`config.mk`:
```
export PLATFORM = ihp-sg13g2
export DESIGN_NAME = his_acq_scheduler
export DESIGN_NICKNAME = d
export VERILOG_FILES = /design/src/rtl/his_acq_scheduler.sv
export SDC_FILE = /design/constraint.sdc
export NUM_CORES = 1
export LEC_CHECK = 0
export BUFFER_PORTS_ARGS = -buffer_cell sg13g2_buf_2
export CAP_MARGIN = 30
export CORE_MARGIN = 17
export CORE_UTILIZATION = 50
export CTS_BUF_LIST = sg13g2_buf_4 sg13g2_buf_8
export DETAILED_ROUTE_END_ITERATION = 8
export GPL_TIMING_DRIVEN = 0
export HOLD_SLACK_MARGIN = 0.1
export PLACE_DENSITY = 0.78
export SLEW_MARGIN = 20
export SYNTH_ARGS = -nofsm -noshare
export SYNTH_HDL_FRONTEND = slang
export SYNTH_SLANG_ARGS = --single-unit
```
`constraint.sdc`:
```
create_clock -name clk -period 1.7 [get_ports clk]
set_clock_uncertainty 0.05 [all_clocks]
set_input_delay 0.34 -clock clk [delete_from_list [all_inputs] [get_ports clk]]
set_output_delay 0.34 -clock clk [all_outputs]
set_load 0.02 [all_outputs]
```
`src/rtl/his_acq_scheduler.sv`:
```
// rtl/his_acq_scheduler.sv - two-pass (coarse/fine) dToF acquisition sequencer for the shared histogram builder
module his_acq_scheduler #(
  parameter int NP        = 10,
  parameter int NB        = 5,
  parameter int PIXEL_NUM = 3,
  parameter int PW        = 2,
  parameter int CYCLES_CH = 4,
  parameter int CYCLES_FH = 4
) (
  input  logic          clk,
  input  logic          res,
  input  logic          start,
  input  logic          laser_sync,
  input  logic          ts_valid,
  input  logic [NP-1:0] ts_data,
  input  logic [PW-1:0] ts_pixel,
  output logic          ts_ready,
  output logic          wrEn,
  output logic [NP-1:0] data,
  output logic [PW-1:0] pixel,
  output logic          hisNum,
  output logic          acq_count_finish,
  input  logic          peakDone,
  input  logic [PW-1:0] peak_pixel,
  input  logic [NB-1:0] peakCH,
  output logic          busy,
  output logic          done,
  output logic [15:0]   drop_cnt
);

  localparam logic [2:0] S_IDLE      = 3'd0;
  localparam logic [2:0] S_CH_ACQ    = 3'd1;
  localparam logic [2:0] S_CH_END    = 3'd2;
  localparam logic [2:0] S_PEAK_WAIT = 3'd3;
  localparam logic [2:0] S_FH_ACQ    = 3'd4;
  localparam logic [2:0] S_FH_END    = 3'd5;

  // Counter only ever needs to reach (cycles - 1) of the longer pass.
  localparam int CMAX = (CYCLES_CH > CYCLES_FH) ? CYCLES_CH : CYCLES_FH;
  localparam int CW   = (CMAX > 1) ? $clog2(CMAX) : 1;
  localparam logic [CW-1:0] LAST_CH = CW'(CYCLES_CH - 1);
  localparam logic [CW-1:0] LAST_FH = CW'(CYCLES_FH - 1);
  // One extra bit so PIXEL_NUM == 2**PW still compares correctly.
  localparam logic [PW:0]   PIX_LIM = (PW+1)'(PIXEL_NUM);

  logic [2:0]           state_q, state_d;
  logic [CW-1:0]        cnt_q, cnt_d;
  logic [PIXEL_NUM-1:0] mask_q, mask_d;
  logic [15:0]          drop_q, drop_d;
  logic                 his_q, his_d;
  logic [NB-1:0]        peak_q [PIXEL_NUM];
  logic                 wr_q;
  logic [NP-1:0]        data_q;
  logic [PW-1:0]        pixel_q;

  logic                 in_ch, in_fh, accept, pix_ok, win_hit, fwd, drop;
  logic                 peak_ok;
  logic [PIXEL_NUM-1:0] peak_hot;
  logic [NB-1:0]        sel_peak;

  assign in_ch    = (state_q == S_CH_ACQ);
  assign in_fh    = (state_q == S_FH_ACQ);
  assign ts_ready = in_ch | in_fh;
  assign accept   = ts_valid & ts_ready;
  assign pix_ok   = ({1'b0, ts_pixel} < PIX_LIM);
  assign win_hit  = (ts_data[NP-1:NP-NB] == sel_peak);
  // Coarse pass keeps every valid-pixel timestamp; fine pass only in-window ones.
  assign fwd      = accept & pix_ok & (in_ch | win_hit);
  assign drop     = accept & in_fh & ~fwd;
  assign peak_ok  = peakDone & (state_q == S_PEAK_WAIT) & ({1'b0, peak_pixel} < PIX_LIM);

  // Peak bin of the timestamp's pixel and one-hot of the reporting pixel.
  always_comb begin
    sel_peak = '0;
    peak_hot = '0;
    for (int i = 0; i < PIXEL_NUM; i++) begin
      if (ts_pixel == PW'(i)) sel_peak = peak_q[i];
      if (peak_pixel == PW'(i)) peak_hot[i] = 1'b1;
    end
  end

  // Pass sequencing, laser-cycle counting, peak mask and drop accounting.
  always_comb begin
    state_d = state_q;
    cnt_d   = cnt_q;
    mask_d  = mask_q;
    drop_d  = drop_q;
    his_d   = his_q;
    case (state_q)
      S_IDLE: begin
        if (start) begin
          state_d = S_CH_ACQ;
          cnt_d   = '0;
          mask_d  = '0;
          drop_d  = '0;
          his_d   = 1'b0;
        end
      end
      S_CH_ACQ: begin
        if (laser_sync) begin
          if (cnt_q == LAST_CH) state_d = S_CH_END;
          else                  cnt_d   = cnt_q + 1'b1;
        end
      end
      S_CH_END: state_d = S_PEAK_WAIT;
      S_PEAK_WAIT: begin
        if (peak_ok) mask_d = mask_q | peak_hot;
        if (&mask_d) begin
          state_d = S_FH_ACQ;
          his_d   = 1'b1;
          cnt_d   = '0;
        end
      end
      S_FH_ACQ: begin
        if (laser_sync) begin
          if (cnt_q == LAST_FH) state_d = S_FH_END;
          else                  cnt_d   = cnt_q + 1'b1;
        end
      end
      S_FH_END: begin
        state_d = S_IDLE;
        his_d   = 1'b0;
      end
      default: state_d = S_IDLE;
    endcase
    if (drop && (drop_q != 16'hFFFF)) drop_d = drop_q + 16'd1;
  end

  // Control state registers.
  always_ff @(posedge clk or posedge res) begin
    if (res) begin
      state_q <= S_IDLE;
      cnt_q   <= '0;
      mask_q  <= '0;
      drop_q  <= '0;
      his_q   <= 1'b0;
    end else begin
      state_q <= state_d;
      cnt_q   <= cnt_d;
      mask_q  <= mask_d;
      drop_q  <= drop_d;
      his_q   <= his_d;
    end
  end

  // Per-pixel coarse peak bins; a repeated report simply overwrites.
  always_ff @(posedge clk or posedge res) begin
    if (res) begin
      for (int i = 0; i < PIXEL_NUM; i++) peak_q[i] <= '0;
    end else if (peak_ok) begin
      for (int i = 0; i < PIXEL_NUM; i++) begin
        if (peak_hot[i]) peak_q[i] <= peakCH;
      end
    end
  end

  // Registered builder write port, one strobe per forwarded timestamp.
  always_ff @(posedge clk or posedge res) begin
    if (res) begin
      wr_q    <= 1'b0;
      data_q  <= '0;
      pixel_q <= '0;
    end else begin
      wr_q <= fwd;
      if (fwd) begin
        data_q  <= ts_data;
        pixel_q <= ts_pixel;
      end
    end
  end

  assign wrEn             = wr_q;
  assign data             = data_q;
  assign pixel            = pixel_q;
  assign hisNum           = his_q;
  assign acq_count_finish = (state_q == S_CH_END) | (state_q == S_FH_END);
  assign done             = (state_q == S_FH_END);
  assign busy             = (state_q != S_IDLE);
  assign drop_cnt         = drop_q;

endmodule
```
==> key figures, run 1 <==
Power
  • Net Sw Frac: 23.32%
  • Total power: about 3.8 mW
  • Clk network pwr share: approximately an eighth
  • Pwr Density: about 620 mW/mm²
  • Leakage power: between 200 and 300 nW
  • Int Pwr: roughly 2.9 mW
  • Sw power: ~900 µW
  • Combinational share of power: between 20 and 25%
  • Worst vdd ir: about 5.5 mV
  • Reg power frac: roughly 63%

Clocking
  • Clk sink count: 53
  • CTS Buf Count: 9
  • H-tree Lvls: 3
  • Root buffer cell: buf_4
  • Clk buf depth: 2
  • Clock-pin slew on the worst setup and hold paths: approximately 0.05 ns
  • CTS tree: built
  • Worst skew pair latency: between 0.2 and 0.25 ns

STA
  • RSZ-0062 raised after global routing: true
  • Peak Freq: around 0.60 GHz
  • Setup ws final: 0.03010 ns
  • Slew Limit Fails: 0
  • # setup viols final: 0
  • Final number of hold-violating endpoints: 0
  • Worst Tran Pin Value: roughly 0.30 ns
  • Rel. slew slack: roughly nine tenths
  • Period utilization: between 90 and 100%
  • Min cycle time layout: 1.670 ns
  • Max-fanout violation count: 0

GRT
  • All-Layer GR Usage: under 10%
  • Pin count of the biggest net entering global routing: 9
  • Grt total ovfl: 0
  • First-pass GRT wire length: approximately 15000 µm
  • Initial antenna violation count: 0
  • Vias in the first global route: 2300

Place
  • Dpl cells: between 300 and 400
  • Pre-CTS setup slack: -0.8253 ns
  • Port bufs: slightly below 60
  • Global placer's final weighted congestion: ~0.52
  • Post-DP Area: 0.005692 mm²
  • Post-DP HPWL: between 7000 and 8000 µm

Floorplan
  • Placeable Area: just under 0.01 mm²
  • Row count: 26
  • Die Area: 0.01807 mm²
  • Ports: 59
  • N_taps: 0
  • Chip height: 134.4 µm
  • Die X-Extent: 134.4 µm
  • Initial Utilization: about half

Critical path
  • Critical Path Start Type: primary input
  • Max incr delay on CP: around 0.20 ns
  • CP Data Arrival Time: about 1.7 ns
  • Crit path max fanout: 8
  • Setup crit end kind: flip-flop
  • Crit-path most repeated cell: buf_8
  • Crit path kind: in -> reg
  • CP cell instances: buf_8 > buf_16 > mux2_1 > a22oi_1 > xor2_1 > nand3_1 > a221oi_1 > buf_2 > and2_2 > buf_8 > a21o_1
  • R2r setup slk: ~0.08 ns
  • Worst EP required: 1.77 ns
  • CP max stage cell: a221oi_1

Yosys
  • Synthesized area: between 0.005 and 0.006 mm²
  • YS warnings: 1
  • Post-synthesis area per instance: 18.81 µm²
  • Sequential area share after synthesis: around half
  • Post-Syn Nets: a little under 300
  • Synth cell types: 33
  • #FFs+latches synth: 53
  • Cells after Synth: 268

Job
  • Maxcap violations: 0

Detailed routing
  • DRC viols: 0
  • Via count: between 2000 and 2500
  • Final wirelength: around 9900 µm
  • Routed Antenna Nets: 0
  • Drt wl/cell: ~26 µm
  • 1st-iter DRT viols: 95
  • Pre-antenna DRT Iters: 5
  • DR vias/cell: about 5.9

Cells and area
  • Count of non-filler cells in the finished layout: between 300 and 400
  • Post-route design area: 0.006076 mm²
  • Register Area: between 0.002 and 0.003 mm²
  • Final core occ: between 60% and 70%
  • Nets: about 400
  • P&R area growth vs syn: 20.51%
  • N_diodes: 0
  • Fillers: roughly 520
  • Area taken by multi-input logic gates: about 0.0022 mm²
  • Layout cell share with drive strength beyond 1: 24.67%

Min path
  • Hold/Removal Path Class: in -> reg

Status
  • Outcome: finished clean
-- path summary, 6_finish.rpt --
check                                        startpoint                 endpoint  cells after the start
worst max-delay path                        ts_pixel[1]  drop_cnt[5]$_DFFE_PP0P_                     11
worst min-delay path                         ts_data[2]      data[2]$_DFFE_PP0P_                      2
worst min register to register    peak_q[8]$_DFFE_PP0P_    peak_q[8]$_DFFE_PP0P_                      1
max in group asynchronous                           res      data[3]$_DFFE_PP0P_                      6
worst max register to register  drop_cnt[0]$_DFFE_PP0P_  drop_cnt[5]$_DFFE_PP0P_                     10
min in group asynchronous                           res     pixel[1]$_DFFE_PP0P_                      4
-- routing by layer --
metal   vias up  GRT usage, %  routed length, µm
Metal5        -             0                  0
Metal4        0             0                184
Metal3       44         10.70               3918
Metal2      992         21.07               5748
Metal1     1204             -                  -
-- power groups by stage --
stage	registers, mW	logic [mW]	clock network [mW]
floorplan	2.46	0.549	0
global placement	2.40	0.870	0
detailed placement	2.42	0.915	0
CTS	2.39	0.929	0.488
global route	2.43	1.02	0.538
finish	2.39	0.934	0.474
-- cell type report --
class                      instances  area share, %
buffer                             7          1.254
clock buffer                       9          2.150
clock inverter                     3         0.2687
inverter                          14          1.254
multi-input combinational        192          36.79
sequential                        53          42.91
timing repair buffer              99          15.38
-- flip-flops by register name, indices dropped and copies added, names as in the netlist --
| name | flops |
|---|---|
| wrEn | 1 |
| mask_q | 3 |
| state_q | 3 |
| drop_cnt | 16 |
| hisNum | 1 |
| peak_q | 15 |
| data | 10 |
| pixel | 2 |
| cnt_q | 2 |
-- metrics by stage --
stage | TNS, ns | hold WS [ns]
5_1_grt | -0.02997 | 0.2182
4_1_cts | 0 | 0.2335
3_3_place_gp | -15.29 | 0.2501
3_5_place_dp | -18.05 | 0.2530
6_report | 0 | 0.2458
2_1_floorplan | 0 | 0.2415
-- synthesized netlist by cell type, drive strengths merged --
cell | number | area share, %
xor2 | 5 | 1.4
and2 | 3 | 0.58
and4 | 2 | 0.58
nand2 | 22 | 3.2
a21o | 16 | 4.0
or3 | 1 | 0.25
nor4 | 4 | 1.5
nor2 | 16 | 2.3
o21ai | 13 | 2.3
and3 | 3 | 0.76
nor2b | 4 | 0.72
nand4 | 4 | 0.86
inv | 14 | 1.5
a21oi | 20 | 3.7
xnor2 | 4 | 1.2
a221oi | 4 | 1.2
dfrbpq | 53 | 51
a22oi | 3 | 0.65
nand3 | 12 | 2.2
nand2b | 11 | 2.0
nor3 | 4 | 0.86
or2 | 4 | 0.72
buf | 9 | 2.9
mux2 | 36 | 13
nand3b | 1 | 0.25
-- cell usage in the layout, fill, tap and decap left out, types with 4 or more instances in the layout --
master and n:
or2_1 4, a21oi_1 19, o21ai_1 13, mux2_1 36, nand2b_1 11, nand3_1 12
nand2_1 20, a221oi_1 4, nand4_1 4, buf_4 13, dfrbpq_2 6, nor2b_1 4
a21o_1 16, buf_1 37, buf_2 60, dfrbpq_1 47, inv_1 17, nor2_1 15
xnor2_1 4, xor2_1 5, buf_8 4
-- critical path, delay by kind of cell --
family | cells | cell delay, ns
AO/OA/AOI/OAI | 3 | 0.43
XOR/XNOR | 1 | 0.14
buffers and inverters | 4 | 0.38
multiplexers | 1 | 0.16
AND/OR/NAND/NOR | 2 | 0.29
-- logic make-up after synthesis --
kind of cell / synth area share [%]
simple gates: 16.70
compound gates: 11.87
xor+xnor: 2.591
mux: 12.95
flops: 51.49
buf+inv: 4.390
-- repair_timing --
item / CTS / global route
hold endpoints to repair: 0 / 0
setup endpoints to repair: 32 / 16
gates resized for setup: 18 / 10
pin swaps: 9 / 6
setup buffers: 14 / 11
hold buffers: 0 / 0
No activity file was read; power rests on OpenSTA's default activity.
==> run 2: changes to the inputs <==
--- a/config.mk
+++ b/config.mk
@@ -7,9 +7,11 @@
 export LEC_CHECK = 0
 export BUFFER_PORTS_ARGS = -buffer_cell sg13g2_buf_2
 export CAP_MARGIN = 30
+export CORE_ASPECT_RATIO = 1.2
 export CORE_MARGIN = 17
 export CORE_UTILIZATION = 50
 export CTS_BUF_LIST = sg13g2_buf_4 sg13g2_buf_8
+export CTS_CLUSTER_SIZE = 6
 export DETAILED_ROUTE_END_ITERATION = 8
 export GPL_TIMING_DRIVEN = 0
 export HOLD_SLACK_MARGIN = 0.1
==> key figures, run 2 (synthesized netlist as in run 1, its figures left out) <==
Status
  • Outcome: finished clean

STA
  • Period utilization: a little over nine tenths
  • Max-fanout violation count: 0
  • Slew Limit Fails: 0
  • Final number of hold-violating endpoints: 0
  • Setup ws final: ~0.096 ns
  • Min cycle time layout: between 1.5 and 2 ns
  • Worst Tran Pin Value: 0.2960 ns
  • Peak Freq: 0.6235 GHz
  • # setup viols final: 0
  • RSZ-0062 raised after global routing: true
  • Rel. slew slack: between 80% and 90%

Critical path
  • Critical Path Start Type: flip-flop
  • Worst EP required: 1.77 ns
  • Crit path kind: reg -> reg
  • Worst r2r src: drop_cnt[9]$_DFFE_PP0P_
  • Crit path max fanout: 8
  • R2r setup slk: roughly 0.096 ns
  • Worst R2R Path Depth: 9
  • Setup crit end kind: flip-flop
  • Critical Path Start: drop_cnt[9]$_DFFE_PP0P_
  • CP Data Arrival Time: approximately 1.7 ns

Detailed routing
  • Final wirelength: 9685 µm
  • Pre-antenna DRT Iters: 4
  • Routed Antenna Nets: 0
  • DRC viols: 0
  • Via count: between 2000 and 2500
  • Drt wl/cell: between 20 and 30 µm
  • 1st-iter DRT viols: around 190
  • DR vias/cell: ~6.0

GRT
  • Pin count of the biggest net entering global routing: 9
  • First-pass GRT wire length: ~15000 µm
  • Initial antenna violation count: 0
  • Grt total ovfl: 0
  • All-Layer GR Usage: about 7.5%
  • Vias in the first global route: ~2300

Place
  • Post-DP HPWL: 7054 µm
  • Global placer's final weighted congestion: ~0.50
  • Pre-CTS setup slack: -0.7631 ns
  • Port bufs: 58

Cells and area
  • Layout cell share with drive strength beyond 1: ~24%
  • P&R area growth vs syn: 21.41%
  • Max reg flops: 16
  • Nets: around 410
  • Most common cell after layout, fill and taps aside: buf_2
  • Fillers: between 400 and 500
  • Most frequent cells in the layout: buf_2, dfrbpq_1, buf_1
  • N_diodes: 0

Clocking
  • Clk sink count: 53
  • Root buffer cell: buf_4
  • Worst skew pair latency: 0.24 ns
  • Clock-pin slew on the worst setup and hold paths: around 0.05 ns
  • H-tree Lvls: 3
  • CTS tree: built
  • CTS Buf Count: 9
  • Clk buf depth: 2

Floorplan
  • Row count: 28
  • Die Area: 0.01810 mm²
  • Die X-Extent: roughly 130 µm
  • Placeable Area: 0.009653 mm²
  • Ports: 59
  • Chip height: 144.0 µm
  • N_taps: 0
  • Initial Utilization: a little over half

Min path
  • Worst hold start: ts_data[1]
  • Hold/Removal Path Class: in -> reg
  • WHS Path Cells: 2

Power
  • Total power: 3.798 mW
  • Worst vdd ir: 6.983 mV
  • Pwr Density: 620.4 mW/mm²
  • Leakage power: 257.4 nW

Job
  • Maxcap violations: 0
==> run 2: cell count changes in the layout (fill, tap and decap cells not counted), sizes merged <==
cell,previous run,this run
buf,115,119
==> run 2: final timing paths <==
path	endpoint
hold / removal	data[1]$_DFFE_PP0P_
setup reg to reg	drop_cnt[6]$_DFFE_PP0P_
max in group asynchronous	data[7]$_DFFE_PP0P_
min in group asynchronous	wrEn$_DFF_PP0_
hold reg to reg	mask_q[1]$_DFFE_PP0P_
setup / recovery	drop_cnt[6]$_DFFE_PP0P_
==> run 2: final cells by class <==
cell class                 count  area, µm²  share of cell area (%)
buffer                         7      99.79                   1.630
clock buffer                   9      130.6                   2.134
clock inverter                 3      16.33                  0.2667
inverter                      14      76.20                   1.245
multi-input combinational    192       2235                   36.51
sequential                    53       2605                   42.56
timing repair buffer         103      958.0                   15.65
==> run 2: through the flow <==
stage | TNS (ns) | utilization [%] | std cells | hold WS (ns) | area, µm²
6_report | 0 | 63.42 | 381 | 0.2439 | 6122
5_1_grt | -0.2526 | 63.42 | 381 | 0.2223 | 6122
4_1_cts | 0 | 62.14 | 366 | 0.2341 | 5998
3_5_place_dp | -17.16 | 58.89 | 342 | 0.2523 | 5685
3_3_place_gp | -16.23 | 57.69 | 326 | 0.2494 | 5568
2_1_floorplan | 0 | - | 268 | 0.2415 | 5042
==> run 2: report_power, final <==
| group | switching, mW | internal [mW] |
|---|---|---|
| clock | 0.264 | 0.201 |
| sequential | 0.158 | 2.23 |
| combinational | 0.454 | 0.491 |
==> run 2: worst max-delay path: stages (launching register included) <==
cell,delay [ns]
dfrbpq_1,0.26
and4_1,0.18
and4_1,0.20
nand2_2,0.07
and2_1,0.09
a221oi_1,0.15
buf_4,0.16
and2_2,0.14
buf_8,0.09
a21o_1,0.10
==> run 2: what timing repair did <==
| action | 4_1_cts | 5_1_grt |
|---|---|---|
| hold buffers | 0 | 0 |
| pin swaps | 9 | 7 |
| gates resized for setup | 17 | 14 |
| setup buffers | 14 | 17 |
| endpoints found under the setup margin | 30 | 27 |
==> run 2: per-layer routing <==
metal	vias to the layer above	global-route usage, %	wire length [µm]
Metal1	1213	-	-
Metal2	1024	21.06	5904
Metal3	39	10.03	3629
Metal4	0	0	151
Metal5	-	0	0
==> run 3: changes to the inputs <==
--- a/config.mk
+++ b/config.mk
@@ -5,9 +5,10 @@
 export SDC_FILE = /design/constraint.sdc
 export NUM_CORES = 1
 export LEC_CHECK = 0
+export ABC_AREA = 1
 export BUFFER_PORTS_ARGS = -buffer_cell sg13g2_buf_2
 export CAP_MARGIN = 30
-export CORE_ASPECT_RATIO = 1.2
+export CORE_ASPECT_RATIO = 2
 export CORE_MARGIN = 17
 export CORE_UTILIZATION = 50
 export CTS_BUF_LIST = sg13g2_buf_4 sg13g2_buf_8
==> key figures, run 3 <==
Status
  • Outcome: finished clean

Critical path
  • R2r setup slk: roughly 0.011 ns
  • CP Data Arrival Time: 1.76 ns
  • Setup crit end kind: flip-flop
  • Crit path max fanout: 8
  • Critical Path Start Type: primary input
  • Crit path kind: in -> reg
  • Worst EP required: between 1.5 and 2 ns

Yosys
  • Synth cell types: 22
  • Most frequent cell after synthesis: nand2_1
  • #FFs+latches synth: 53
  • Sequential area share after synthesis: 54.16%
  • Cells after Synth: approximately 300
  • Post-Syn Nets: around 320
  • Main flop type after synthesis: dfrbpq_1
  • Post-synthesis area per instance: between 15 and 20 µm²
  • Top cells by area, synth: dfrbpq_1, nand3_1, nand2_1, o21ai_1, inv_1
  • Synthesized area: 0.004794 mm²
  • Top cell type's share of synthesized area: between 50 and 60%
  • Dominant cell type by area after synthesis: dfrbpq_1
  • YS warnings: 1
  • Synth cell count leaders: nand2_1, dfrbpq_1, nand3_1, inv_1, o21ai_1

Cells and area
  • Most common cell after layout, fill and taps aside: buf_2
  • Post-route design area: roughly 0.0060 mm²
  • P&R area growth vs syn: 25.17%
  • Max reg flops: 16
  • Final core occ: 64.24%
  • Nets: approximately 440
  • Most frequent cells in the layout: buf_2, nand2_1, nand3_1
  • N_diodes: 0
  • Fillers: about 500
  • Layout cell share with drive strength beyond 1: a little under a quarter

Detailed routing
  • 1st-iter DRT viols: 176
  • DR vias/cell: 5.901
  • DRC viols: 0
  • Final wirelength: 10500 µm
  • Via count: between 2000 and 3000
  • Drt wl/cell: between 20 and 25 µm
  • Routed Antenna Nets: 0
  • Pre-antenna DRT Iters: 4

Clocking
  • Clk buf depth: 2
  • Worst skew pair latency: roughly 0.24 ns
  • Clock-pin slew on the worst setup and hold paths: about 0.050 ns
  • Root buffer cell: buf_4
  • H-tree Lvls: 3
  • CTS Buf Count: 9
  • CTS tree: built
  • Clk sink count: between 50 and 60
  • Hold buffer count at cts: 0

GRT
  • Pin count of the biggest net entering global routing: 9
  • First-pass GRT wire length: 16380 µm
  • All-Layer GR Usage: between 8 and 9%
  • Initial antenna violation count: 0
  • Vias in the first global route: 2463
  • Grt total ovfl: 0

Power
  • Total power: between 3 and 4 mW
  • Pwr Density: ~650 mW/mm²
  • Worst vdd ir: between 6 and 7 mV
  • Leakage power: ~240 nW

STA
  • RSZ-0062 raised after global routing: true
  • Period utilization: between 90% and 100%
  • Rel. slew slack: around 90%
  • Max-fanout violation count: 0
  • Worst Tran Pin Value: 0.2566 ns
  • Slew Limit Fails: 0
  • Peak Freq: ~0.59 GHz
  • # setup viols final: 0
  • Final number of hold-violating endpoints: 0
  • Min cycle time layout: around 1.7 ns

Job
  • Maxcap violations: 0

Floorplan
  • Chip height: roughly 170 µm
  • Initial Utilization: approximately half
  • Row count: 36
  • N_taps: 0
  • Die Area: approximately 0.018 mm²
  • Placeable Area: between 0.009 and 0.01 mm²
  • Die X-Extent: 103.2 µm
  • Ports: between 50 and 60

Place
  • Post-DP HPWL: approximately 7900 µm
  • Port bufs: between 50 and 60
  • Post-DP Area: around 0.0055 mm²
  • Global placer's final weighted congestion: approximately 0.46

Min path
  • Hold/Removal Path Class: reg -> reg
[run 3: changes by cell type after synthesis, moves of 16 or more]
cell     delta
a21o_1     -16
inv_1      +19
nand3_1    +37
o21ai_1    +18
mux2_1     -28
nand2_1    +34
[run 3: report_power, final]
| group | switching [mW] | internal [mW] |
|---|---|---|
| Clock | 0.275 | 0.208 |
| Sequential | 0.140 | 2.20 |
| Combinational | 0.620 | 0.465 |
[run 3: routing by layer]
layer	up-vias	wire length, µm	track usage [%]
Metal1	1290	-	-
Metal2	1105	6229	27.18
Metal3	107	3390	9.628
Metal4	0	882	0.5075
Metal5	-	0	0
[run 3: worst max-delay path: stages]
cell      delay (ns)
buf_2           0.11
nor2_2          0.13
buf_1           0.10
nand2_1         0.05
nand3_1         0.05
xnor2_1         0.09
nand4_1         0.14
nand2_1         0.07
nand2_1         0.06
buf_2           0.10
buf_8           0.09
nand2b_2        0.04
inv_2           0.05
nand2_2         0.06
buf_8           0.08
buf_16          0.07
nand3_1         0.07
nand2_1         0.04
[run 3: cell type report]
cell class,instances,area (µm²),area share [%]
Multi-Input combinational cell,202,1936,32.26
Inverter,33,192.3,3.205
Clock buffer,9,130.6,2.177
Clock inverter,7,38.10,0.6350
Buffer,10,101.6,1.693
Sequential cell,53,2605,43.42
Timing Repair Buffer,110,996.1,16.60
[run 3: path summary, 6_finish.rpt]
path                                    startpoint                      end  depth (start not counted)
max                                    ts_pixel[0]  drop_cnt[0]$_DFFE_PP0P_                         18
min                          peak_q[5]$_DFFE_PP0P_    peak_q[5]$_DFFE_PP0P_                          2
max reg2reg                drop_cnt[3]$_DFFE_PP0P_  drop_cnt[0]$_DFFE_PP0P_                         14
min reg2reg                  peak_q[5]$_DFFE_PP0P_    peak_q[5]$_DFFE_PP0P_                          2
max in group asynchronous                      res      data[7]$_DFFE_PP0P_                          6
min in group asynchronous                      res   state_q[0]$_DFFE_PP0P_                          3
[run 3: what timing repair did]
action                     in CTS  in global routing
setup endpoints to repair      28                 25
gates resized for setup        15                 13
setup buffers                  35                  7
pin swaps                      10                 11
[run 3: metrics by stage]
step	TNS [ns]	cells	hold WS (ns)	worst slack, ns
floorplan	-0.9968	299	0.2180	-0.09332
global placement	-16.75	357	0.2271	-0.4241
detailed placement	-12.99	375	0.2323	-0.7435
CTS	-0.9766	423	0.2370	-0.08150
global route	-1.977	424	0.2203	-0.1510
finish	0	424	0.2480	0.01149
[run 3: kinds of logic after synthesis]
| logic type | share of synthesized area (%) |
|---|---|
| muxes | 3.028 |
| xor gates and xnor gates | 3.936 |
| buffers and inverters | 6.018 |
| AOI/OAI and AO/OA | 8.023 |
| DFF | 54.16 |
| and+or+nand+nor | 24.83 |
